$ cat src/rtl/rr_packet_arbiter.sv
// rr_packet_arbiter: round-robin, packet-granular arbiter that shares one
// ready/valid output stream among NUM_REQ requesters. The output is a
// one-entry registered forward stage; a granted requester holds the output
// until it transfers a beat with last set.
module rr_packet_arbiter #(
    parameter  int NUM_REQ    = 4,
    parameter  int DATA_WIDTH = 8,
    localparam int ID_WIDTH   = $clog2(NUM_REQ)
) (
    input  logic                          clk,
    input  logic                          reset,
    input  logic [NUM_REQ-1:0]            valid_in,
    input  logic [NUM_REQ*DATA_WIDTH-1:0] data_in,
    input  logic [NUM_REQ-1:0]            last_in,
    output logic [NUM_REQ-1:0]            ready_out,
    output logic                          valid_out,
    output logic [DATA_WIDTH-1:0]         data_out,
    output logic                          last_out,
    output logic [ID_WIDTH-1:0]           grant_id_out,
    input  logic                          ready_in
);

    typedef enum logic {ARB = 1'b0, LOCK = 1'b1} st_e;

    // Widened constants so the wrap compare is against NUM_REQ, not a
    // power-of-two truncation.
    localparam logic [ID_WIDTH:0]   NUM_REQ_W = (ID_WIDTH+1)'(NUM_REQ);
    localparam logic [ID_WIDTH-1:0] LAST_ID   = ID_WIDTH'(NUM_REQ - 1);

    // Per-requester view of the flattened payload bus.
    logic [NUM_REQ-1:0][DATA_WIDTH-1:0] data_arr;
    assign data_arr = data_in;

    st_e                   st_q, st_d;
    logic [ID_WIDTH-1:0]   lock_id_q, lock_id_d;
    logic [ID_WIDTH-1:0]   rr_ptr_q, rr_ptr_d;
    logic                  full_q, full_d;
    logic [DATA_WIDTH-1:0] data_q, data_d;
    logic                  last_q, last_d;
    logic [ID_WIDTH-1:0]   id_q, id_d;

    logic [ID_WIDTH-1:0]   sel;
    logic                  sel_vld;
    logic [ID_WIDTH:0]     idx;
    logic                  can_load;
    logic                  xfer;

    // Output stage may take a new beat when empty or when it drains this cycle.
    assign can_load = ~full_q | ready_in;
    assign xfer     = sel_vld & can_load;

    // State register: arbitration state, pointers and the output buffer.
    always_ff @(posedge clk) begin
        if (reset) begin
            st_q      <= ARB;
            lock_id_q <= '0;
            rr_ptr_q  <= '0;
            full_q    <= 1'b0;
            data_q    <= '0;
            last_q    <= 1'b0;
            id_q      <= '0;
        end else begin
            st_q      <= st_d;
            lock_id_q <= lock_id_d;
            rr_ptr_q  <= rr_ptr_d;
            full_q    <= full_d;
            data_q    <= data_d;
            last_q    <= last_d;
            id_q      <= id_d;
        end
    end

    // Next state: load the winner's beat, track packet lock and advance the
    // round-robin pointer only at end of packet.
    always_comb begin
        st_d      = st_q;
        lock_id_d = lock_id_q;
        rr_ptr_d  = rr_ptr_q;
        full_d    = full_q;
        data_d    = data_q;
        last_d    = last_q;
        id_d      = id_q;
        if (xfer) begin
            full_d = 1'b1;
            data_d = data_arr[sel];
            last_d = last_in[sel];
            id_d   = sel;
            if (!last_in[sel]) begin
                st_d      = LOCK;
                lock_id_d = sel;
            end else begin
                st_d     = ARB;
                rr_ptr_d = (sel == LAST_ID) ? '0 : sel + 1'b1;
            end
        end else if (full_q && ready_in) begin
            full_d = 1'b0;
        end
    end

    // Output decode: pick the requester (locked owner, or first valid from
    // rr_ptr with wrap) and raise its ready when the stage can load.
    always_comb begin
        sel     = '0;
        sel_vld = 1'b0;
        idx     = '0;
        if (st_q == LOCK) begin
            sel     = lock_id_q;
            sel_vld = valid_in[lock_id_q];
        end else begin
            for (int k = 0; k < NUM_REQ; k++) begin
                idx = {1'b0, rr_ptr_q} + (ID_WIDTH+1)'(k);
                if (idx >= NUM_REQ_W) idx = idx - NUM_REQ_W;
                if (!sel_vld && valid_in[idx[ID_WIDTH-1:0]]) begin
                    sel     = idx[ID_WIDTH-1:0];
                    sel_vld = 1'b1;
                end
            end
        end
    end

    // One-hot (or zero) ready back to the selected requester.
    always_comb begin
        ready_out = '0;
        if (xfer) ready_out[sel] = 1'b1;
    end

    assign valid_out    = full_q;
    assign data_out     = data_q;
    assign last_out     = last_q;
    assign grant_id_out = id_q;

endmodule
$ cat config.mk
export PLATFORM = ihp-sg13g2
export DESIGN_NAME = rr_packet_arbiter
export DESIGN_NICKNAME = d
export VERILOG_FILES = /design/src/rtl/rr_packet_arbiter.sv
export SDC_FILE = /design/constraint.sdc
export NUM_CORES = 1
export LEC_CHECK = 0
export ABC_AREA = 1
export BUFFER_PORTS_ARGS = -buffer_cell sg13g2_buf_4
export CAP_MARGIN = 20
export CORE_AREA = 18 18 89 92
export CTS_CLUSTER_SIZE = 7
export DETAILED_ROUTE_END_ITERATION = 8
export DIE_AREA = 0 0 107 110
export PLACE_DENSITY = 0.8
export SLEW_MARGIN = 20
export SYNTH_ARGS = -nofsm -noshare
export SYNTH_HDL_FRONTEND = slang
export SYNTH_SLANG_ARGS = --single-unit
$ cat constraint.sdc
create_clock -name clk -period 1.7 [get_ports clk]
set_input_delay 0.17 -clock clk [delete_from_list [all_inputs] [get_ports clk]]
set_output_delay 0.17 -clock clk [all_outputs]
set_load 0.03 [all_outputs]
==> results of run 1 <==
-- per-stage QoR --
| step | hold WS [ns] | TNS, ns | utilization [%] | cells |
|---|---|---|---|---|
| global placement | 0.2936 | 0 | 68.06 | 287 |
| floorplan | 0.2227 | 0 | - | 225 |
| CTS | 0.1156 | -0.06576 | 70.86 | 300 |
| detailed placement | 0.2978 | 0 | 68.06 | 287 |
| finish | 0.1192 | 0 | 78.05 | 326 |
| global route | 0.1007 | -1.624 | 78.05 | 326 |
-- cell type report --
type | instances | area [µm²]
inverter | 18 | 117.9
sequential | 17 | 836.4
clock inverter | 3 | 16.33
clock buffer | 5 | 72.58
fill | 232 | 1112
tie | 17 | 123.4
multi-input combinational | 168 | 1582
timing repair buffer | 98 | 1207
-- report_power, final --
| part | internal, µW | switching, µW | total [µW] |
|---|---|---|---|
| Combinational | 956 | 1230 | 2180 |
| Sequential | 750 | 68.3 | 819 |
| Clock | 114 | 111 | 224 |
-- per-layer routing --
layer / track usage, % / vias to the layer above
Metal1: - / 909
Metal2: 19.22 / 739
Metal3: 13.40 / 50
Metal4: 0.3190 / 0
Metal5: 0 / -
-- worst min path at each step --
stage / startpoint / endpoint / slack, ns / cells past startpoint
6_report: reset / st_q / 0.12 / 2
5_1_grt: reset / st_q / 0.10 / 2
4_1_cts: reset / st_q / 0.12 / 2
3_5_place_dp: lock_id_q[1] / lock_id_q[1] / 0.30 / 2
3_3_place_gp: lock_id_q[1] / lock_id_q[1] / 0.29 / 2
2_1_floorplan: reset / grant_id_out[0] / 0.22 / 1
-- critical path: cells and delay by family (launching register included) --
kind,cells,cell delay [ns]
AO/OA/AOI/OAI,1,0.10
flip-flops,1,0.19
buffers and inverters,5,0.41
XOR/XNOR,1,0.15
AND/OR/NAND/NOR,6,0.48
-- timing repair --
| item | 4_1_cts | 5_1_grt |
|---|---|---|
| setup endpoints to repair | 4 | 18 |
| hold buffers | 0 | 0 |
| resized for setup | 3 | 33 |
| pin swaps | 2 | 19 |
| setup buffers | 5 | 26 |
-- synth_stat cells --
cell type   n  area share (%)
mux2_1      1            0.74
buf_8       1            0.96
nor2b_2     1            0.52
dfrbpq_1   17              34
o21ai_1     9             3.3
and2_1      3             1.1
a22oi_1     4             1.8
inv_8       1            0.74
nand3_1    10             3.7
inv_1      17             3.8
a21oi_2     1            0.59
nor2_1     20             5.9
nor2_2      4             1.8
nand2b_1    1            0.37
a221oi_1    1            0.59
buf_1       4             1.2
xor2_1      1            0.59
nor2b_1    19             7.0
nand2_1    55              16
xnor2_1     1            0.59
a21oi_1    24             8.9
tiehi       1            0.30
nor3_1      2            0.74
nor4_1      4             1.8
nand2_2     7             3.1
-- kinds of logic after synthesis --
family	after synthesis	share of synthesized area [%]
compound gates	39	15.11
xor+xnor	2	1.180
buf+inv	23	6.638
simple gates	126	42.19
other cells	1	0.2950
mux	1	0.7375
flops	17	33.85
-- flip-flops by register name, indices dropped and copies added (netlist names) --
register	cells
data_out	8
grant_id_out	2
last_out	1
lock_id_q	2
rr_ptr_q	2
st_q	1
valid_out	1
==> impl_metrics.env, run 1 <==
export IMPL_wl_metal4_um=321
export IMPL_regToRegStartpoint="rr_ptr_q[0]"
export IMPL_status="finished clean"
export IMPL_root_buffer="buf_4"
export IMPL_hold_violations=0
export IMPL_gp_congestion=0.5814
export IMPL_slowest_stage="dfrbpq_2"
export IMPL_reg2reg_depth=17
export IMPL_synthCells=209
export IMPL_crit_type="flip-flop to output pin"
export IMPL_coreArea_mm2=0.005068
export IMPL_antenna_found_initial=0
export IMPL_slew_viol_final=0
export IMPL_dr_pass1_iters=4
export IMPL_r2r_end="lock_id_q[1]"
export IMPL_final_area_mm2=0.003955
export IMPL_cp_arrival_ns=1.52
export IMPL_cts_max_level=2
export IMPL_cap_violations=0
export IMPL_grt_pass1_vias=1645
export IMPL_clk_latency_ns=0.19
export IMPL_grt_pass1_wl_um=10320
export IMPL_hp_class="input pin to flip-flop"
export IMPL_dp_hpwl_um=5138
export IMPL_total_leakage_power_uw=0.1014
export IMPL_slowest_delay_ns=0.19
export IMPL_drt_first_iter_violations=150
export IMPL_drive_gt1_share_pct=34.66
export IMPL_die_w_um=107
export IMPL_ctsLongestPathBuffers=2
export IMPL_setup_viol=0
export IMPL_grtUsageTotal_pct=8.101
export IMPL_finalWirelength_um=7083
export IMPL_syn_area_mm2=0.002460
export IMPL_finalCritPeriodShare_pct=99.25
export IMPL_synth_seq_cells=17
export IMPL_nWellTaps=0
export IMPL_max_freq_ghz=0.5927
export IMPL_crit_end="ready_out[3]"
export IMPL_place_area_mm2=0.003449
export IMPL_postRouteAntennaNets=0
export IMPL_synthToLayoutAreaGrowth_pct=60.77
export IMPL_pre_cts_ws_ns=0.06034
export IMPL_synth_cell_type_count=25
export IMPL_cp_end_kind="output pin"
export IMPL_die_h_um=110
export IMPL_drv_fanout=0
export IMPL_grt_ovfl_total=0
export IMPL_rsz0062_at_grt="yes"
export IMPL_start_util_pct=48.55
export IMPL_routed_top_layer="Metal4"
export IMPL_irDropWorstVdd_v=0.009790
export IMPL_ys_seq_area_share_pct=33.85
export IMPL_route_detailed_drc=0
export IMPL_avgViaCountPerCell=5.209
export IMPL_worstPathRequired_ns=1.53
export IMPL_syn_avg_cell_area_um2=11.77
export IMPL_metal3_length_um=3135
export IMPL_clock_skew_ns=0.01078
export IMPL_reg2reg_slack_ns=0.03
export IMPL_critical_path_startpoint="rr_ptr_q[0]"
export IMPL_maxSlewHeadroom_pct=92.86
export IMPL_rows=19
export IMPL_critical_path_cell_chain="buf_8 > xnor2_1 > nand2_1 > inv_1 > nor2_2 > nand3_1 > nand2_1 > inv_2 > a21oi_2 > buf_2 > nand2_2 > nor2_2 > buf_4"
export IMPL_fin_ws_ns=0.01277
export IMPL_start_kind="flip-flop"
export IMPL_path_max_fanout=8
export IMPL_port_buffers=58
export IMPL_grt_max_degree=9
export IMPL_cts_tree="built"
export IMPL_final_common_cell="buf_4"
export IMPL_dieArea_mm2=0.01177
export IMPL_wl_metal2_um=3626
export IMPL_num_vias=1698
export IMPL_final_cell_mix="buf_4 (63), nand2_1 (47), buf_1 (31)"
export IMPL_power_density_mw_per_mm2=816.0
export IMPL_yosys_warnings=1
export IMPL_min_period_ns=1.687
export IMPL_worst_pin_slew_ns=0.1791
export IMPL_total_power_uw=3228
export IMPL_final_nets=368
export IMPL_n_antenna_cell=0
export IMPL_ios=59
export IMPL_cts_sinks=17
export IMPL_wl_per_cell_um=21.73
export IMPL_cts_buffers=5
export IMPL_clk_pin_slew_ns=0.05
Power figures use the tool's default switching activity.
==> run 2, diff against run 1 <==
--- a/config.mk
+++ b/config.mk
@@ -8,10 +8,11 @@
 export ABC_AREA = 1
 export BUFFER_PORTS_ARGS = -buffer_cell sg13g2_buf_4
 export CAP_MARGIN = 20
-export CORE_AREA = 18 18 89 92
+export CORE_AREA = 17 17 88 91
 export CTS_CLUSTER_SIZE = 7
 export DETAILED_ROUTE_END_ITERATION = 8
-export DIE_AREA = 0 0 107 110
+export DIE_AREA = 0 0 105 108
+export GPL_TIMING_DRIVEN = 0
 export PLACE_DENSITY = 0.8
 export SLEW_MARGIN = 20
 export SYNTH_ARGS = -nofsm -noshare
==> impl_metrics.env, run 2 (synthesis gave the netlist of run 1 again) <==
export IMPL_wl_per_cell_um=21.47
export IMPL_final_cell_mix="buf_4 (60), nand2_1 (45), buf_1 (32)"
export IMPL_drive_gt1_share_pct=36.06
export IMPL_violations="negative setup slack"
export IMPL_cap_violations=0
export IMPL_n_antenna_cell=0
export IMPL_largest_register_ff_count=8
export IMPL_path_max_fanout=8
export IMPL_place_area_mm2=0.003462
export IMPL_worst_pin_slew_ns=0.2022
export IMPL_wl_metal2_um=3527
export IMPL_crit_type="flip-flop to flip-flop"
export IMPL_grt_max_degree=9
export IMPL_grtUsageTotal_pct=8.436
export IMPL_antenna_found_initial=0
export IMPL_dp_hpwl_um=5264
export IMPL_grt_ovfl_total=0
export IMPL_irDropWorstVdd_v=0.007542
export IMPL_pre_cts_ws_ns=-0.3262
export IMPL_cts_tree="built"
export IMPL_cp_end_kind="flip-flop"
export IMPL_hp_class="input pin to flip-flop"
export IMPL_rsz0062_at_grt="yes"
export IMPL_final_common_cell="buf_4"
export IMPL_clk_pin_slew_ns=0.04
export IMPL_slew_viol_final=0
export IMPL_die_w_um=105
export IMPL_clock_skew_ns=0.006503
export IMPL_status="finished with violations"
export IMPL_final_nets=372
export IMPL_whs_ns=0.1419
export IMPL_cts_max_level=2
export IMPL_dr_pass1_iters=4
export IMPL_start_kind="flip-flop"
export IMPL_rows=19
export IMPL_drt_first_iter_violations=121
export IMPL_num_vias=1752
export IMPL_metal3_length_um=3073
export IMPL_max_freq_ghz=0.5818
export IMPL_dieArea_mm2=0.01134
export IMPL_fillers=247
export IMPL_cts_buffers=5
export IMPL_die_h_um=108
export IMPL_clk_latency_ns=0.19
export IMPL_ctsLongestPathBuffers=2
export IMPL_cts_sinks=17
export IMPL_avgViaCountPerCell=5.309
export IMPL_port_buffers=58
export IMPL_total_leakage_power_uw=0.09643
export IMPL_worstPathRequired_ns=1.78
export IMPL_min_period_ns=1.719
export IMPL_maxSlewHeadroom_pct=91.93
export IMPL_finalCritPeriodShare_pct=101.1
export IMPL_setup_viol=6
export IMPL_ios=59
export IMPL_synthToLayoutAreaGrowth_pct=64.09
export IMPL_final_area_mm2=0.004037
export IMPL_cp_arrival_ns=1.80
export IMPL_postRouteAntennaNets=0
export IMPL_gp_congestion=0.5745
export IMPL_hold_violations=0
export IMPL_route_detailed_drc=0
export IMPL_wl_metal4_um=485
export IMPL_grt_pass1_vias=1628
export IMPL_fin_util_pct=79.66
export IMPL_coreArea_mm2=0.005068
export IMPL_grt_pass1_wl_um=10580
export IMPL_power_density_mw_per_mm2=807.0
export IMPL_drv_fanout=0
export IMPL_ctsHoldBuffers=0
export IMPL_root_buffer="buf_4"
export IMPL_start_util_pct=48.55
export IMPL_finalWirelength_um=7086
export IMPL_nWellTaps=0
export IMPL_fin_ws_ns=-0.01882
[run 2: changes by cell type in the layout (fill, tap and decap cells not counted), sizes merged]
cell  before  now
buf      103  107
[run 2: per-stage QoR]
| step | TNS (ns) | total power, µW | cells |
|---|---|---|---|
| 3_5_place_dp | -4.154 | 2432 | 289 |
| 4_1_cts | 0 | 2868 | 313 |
| 6_report | -0.04398 | 3258 | 330 |
| 5_1_grt | -1.739 | 3478 | 330 |
| 3_3_place_gp | 0 | 2378 | 283 |
| 2_1_floorplan | 0 | 1889 | 225 |
[run 2: path summary, 6_finish.rpt]
path | slack (ns) | end | cells past startpoint | startpoint
min reg2reg | 0.31 | lock_id_q[1] | 2 | lock_id_q[1]
max reg2reg | -0.02 | lock_id_q[0] | 17 | rr_ptr_q[0]
max | -0.02 | lock_id_q[0] | 17 | rr_ptr_q[0]
min | 0.14 | last_out | 2 | reset
[run 2: area by class of cell]
cell class                 count  area, µm²  share of cell area, %
buffer                         5      52.62                  1.303
clock inverter                 3      16.33                 0.4045
clock buffer                   5      72.58                  1.798
timing repair buffer          97       1237                  30.65
inverter                      18      117.9                  2.921
tie                           17      123.4                  3.056
multi-input combinational    168       1584                  39.24
sequential                    17      832.8                  20.63
[run 2: critical path: stages (launching register included)]
cell and delay (ns):
dfrbpq_1 0.19, buf_8 0.08, buf_16 0.07, xnor2_1 0.14, nor2_2 0.08, nor2_2 0.13
nand3_1 0.12, nand2_1 0.06, inv_2 0.04, a21oi_2 0.12, buf_2 0.12, nor2_2 0.03
nand2_1 0.04, nand2_1 0.08, nor2_2 0.13, nand3_1 0.10, nand2_1 0.04, nor2_1 0.03
[run 2: routing by layer]
layer,vias up,GRT usage [%],part of all wire [%]
Metal1,916,-,-
Metal2,759,21.63,50
Metal3,77,12.75,43
Metal4,0,0.2878,6.8
Metal5,-,0,0
[run 2: power by group]
part	internal, µW	switching (µW)
clock network	113	103
registers	748	63.8
logic	1010	1220
total	1870	1390
[run 2: what timing repair did]
action                                 CTS  global route
setup buffers                           16            19
setup endpoints to repair               18            19
pin swaps                                8            18
endpoints found under the hold margin    0             0
gates resized for setup                 15            32
==> run 3, diff against run 2 <==
==> constraint.sdc (replaced) <==
create_clock -name clk -period 1.8 [get_ports clk]
set_input_delay 0.18 -clock clk [delete_from_list [all_inputs] [get_ports clk]]
set_output_delay 0.18 -clock clk [all_outputs]
set_load 0.03 [all_outputs]
==> impl_metrics.env, run 3 (synthesis gave the netlist of run 1 again) <==
export IMPL_status="finished clean"
export IMPL_cp_arrival_ns=1.80
export IMPL_setup_tns_ns=0
export IMPL_start_kind="flip-flop"
export IMPL_drive_gt1_share_pct=34.15
export IMPL_seqCellArea_um2=832.8
export IMPL_final_nets=370
export IMPL_wl_per_cell_um=21.87
export IMPL_final_common_cell="buf_4"
export IMPL_path_max_fanout=8
export IMPL_ios=59
export IMPL_start_util_pct=48.55
export IMPL_die_h_um=108
export IMPL_slowest_stage="dfrbpq_1"
export IMPL_finalCritPeriodShare_pct=96.87
export IMPL_root_buffer="buf_4"
export IMPL_irDropWorstVdd_v=0.008057
export IMPL_max_freq_ghz=0.5735
export IMPL_cts_max_level=2
export IMPL_coreArea_mm2=0.005068
export IMPL_num_vias=1764
export IMPL_holdPathStages=2
export IMPL_fillers=248
export IMPL_crit_type="flip-flop to flip-flop"
export IMPL_synthToLayoutAreaGrowth_pct=62.02
export IMPL_largest_register_ff_count=8
export IMPL_maxSlewHeadroom_pct=91.85
export IMPL_min_period_ns=1.744
export IMPL_rsz0062_at_grt="yes"
export IMPL_clk_pin_slew_ns=0.05
export IMPL_cts_sinks=17
export IMPL_total_leakage_power_uw=0.09862
export IMPL_postRouteAntennaNets=0
export IMPL_grt_pass1_vias=1605
export IMPL_antenna_found_initial=0
export IMPL_cts_tree="built"
export IMPL_power_density_mw_per_mm2=761.7
export IMPL_port_buffers=58
export IMPL_slew_viol_final=0
export IMPL_drv_fanout=0
export IMPL_clock_skew_ns=0.009387
export IMPL_rows=19
export IMPL_finalWirelength_um=7172
export IMPL_pre_cts_ws_ns=-0.2262
export IMPL_hold_violations=0
export IMPL_ctsLongestPathBuffers=2
export IMPL_clk_latency_ns=0.19
export IMPL_worstPathRequired_ns=1.86
export IMPL_multiInputGateArea_mm2=0.001564
export IMPL_n_antenna_cell=0
export IMPL_dr_pass1_iters=4
export IMPL_grtUsageTotal_pct=8.144
export IMPL_drt_first_iter_violations=113
export IMPL_ctsHoldBuffers=0
export IMPL_total_power_uw=3036
export IMPL_grt_ovfl_total=0
export IMPL_fin_ws_ns=0.05635
export IMPL_cts_buffers=5
export IMPL_dp_hpwl_um=5264
export IMPL_nWellTaps=0
export IMPL_grt_pass1_wl_um=10230
export IMPL_final_cell_mix="buf_4 (61), nand2_1 (47), buf_1 (33)"
export IMPL_avgViaCountPerCell=5.378
export IMPL_reg2reg_depth=19
export IMPL_dieArea_mm2=0.01134
export IMPL_grt_max_degree=9
export IMPL_critical_path_cell_chain="buf_8 > buf_16 > xnor2_1 > nand2_2 > buf_1 > nand2_1 > nand2_1 > nand3_1 > nand3_1 > nand2_2 > buf_8 > nand2_2 > buf_2 > nor2b_2 > nor2_2 > nand2_2 > nand2_2 > nand2_1 > nor2b_1"
export IMPL_worst_pin_slew_ns=0.2043
export IMPL_die_w_um=105
export IMPL_route_detailed_drc=0
export IMPL_crit_path_frequent_cell="nand2_2"
export IMPL_cp_end_kind="flip-flop"
export IMPL_hp_class="input pin to flip-flop"
export IMPL_setup_viol=0
export IMPL_gp_congestion=0.5745
export IMPL_slowest_delay_ns=0.19
export IMPL_cap_violations=0
[run 3: metal layers]
metal	vias up	wire length (µm)	GRT usage (%)
Metal5	-	0	0
Metal1	913	-	-
Metal3	68	3108	12.62
Metal2	783	3732	20.48
Metal4	0	332	0.2878
[run 3: repair_timing]
item,CTS,global route
cloned,0,0
resized for setup,9,33
pin swaps,1,18
setup buffers,4,27
endpoints found under the hold margin,0,0
setup endpoints to repair,18,18
[run 3: cell type report]
| cell class | instances | area share [%] |
|---|---|---|
| Multi-Input combinational cell | 168 | 39.24 |
| Sequential cell | 17 | 20.89 |
| Timing Repair Buffer | 95 | 30.31 |
| Clock inverter | 3 | 0.4096 |
| Tie cell | 17 | 3.095 |
| Inverter | 18 | 2.913 |
| Clock buffer | 5 | 1.821 |
| Buffer | 5 | 1.320 |
[run 3: path summary, 6_finish.rpt]
kind / start / endpoint / slack (ns)
hold reg to reg: last_out / last_out / 0.31
hold / removal: reset / grant_id_out[1] / 0.14
setup reg to reg: rr_ptr_q[0] / rr_ptr_q[0] / 0.06
setup / recovery: rr_ptr_q[0] / rr_ptr_q[0] / 0.06
[run 3: report_power, final]
group	total, µW	switching (µW)	internal [µW]
logic	2060	1150	910
clock network	207	99.8	107
registers	767	61.2	706
[run 3: per-stage QoR]
| stage | hold slack, ns | utilization [%] | std cells | area, µm² |
|---|---|---|---|---|
| after floorplan | 0.2327 | - | 225 | 2576 |
| after global placement | 0.2900 | 67.45 | 283 | 3418 |
| after detailed placement | 0.2918 | 68.31 | 289 | 3462 |
| after CTS | 0.1435 | 71.39 | 301 | 3618 |
| after global routing | 0.1350 | 78.66 | 328 | 3986 |
| final | 0.1438 | 78.66 | 328 | 3986 |
[run 3: worst max-delay path, delay by kind of cell (launching register included)]
family | cells | cell delay [ns]
buffers and inverters | 5 | 0.41
xor gates and xnor gates | 1 | 0.15
DFF | 1 | 0.19
and+or+nand+nor | 13 | 0.88
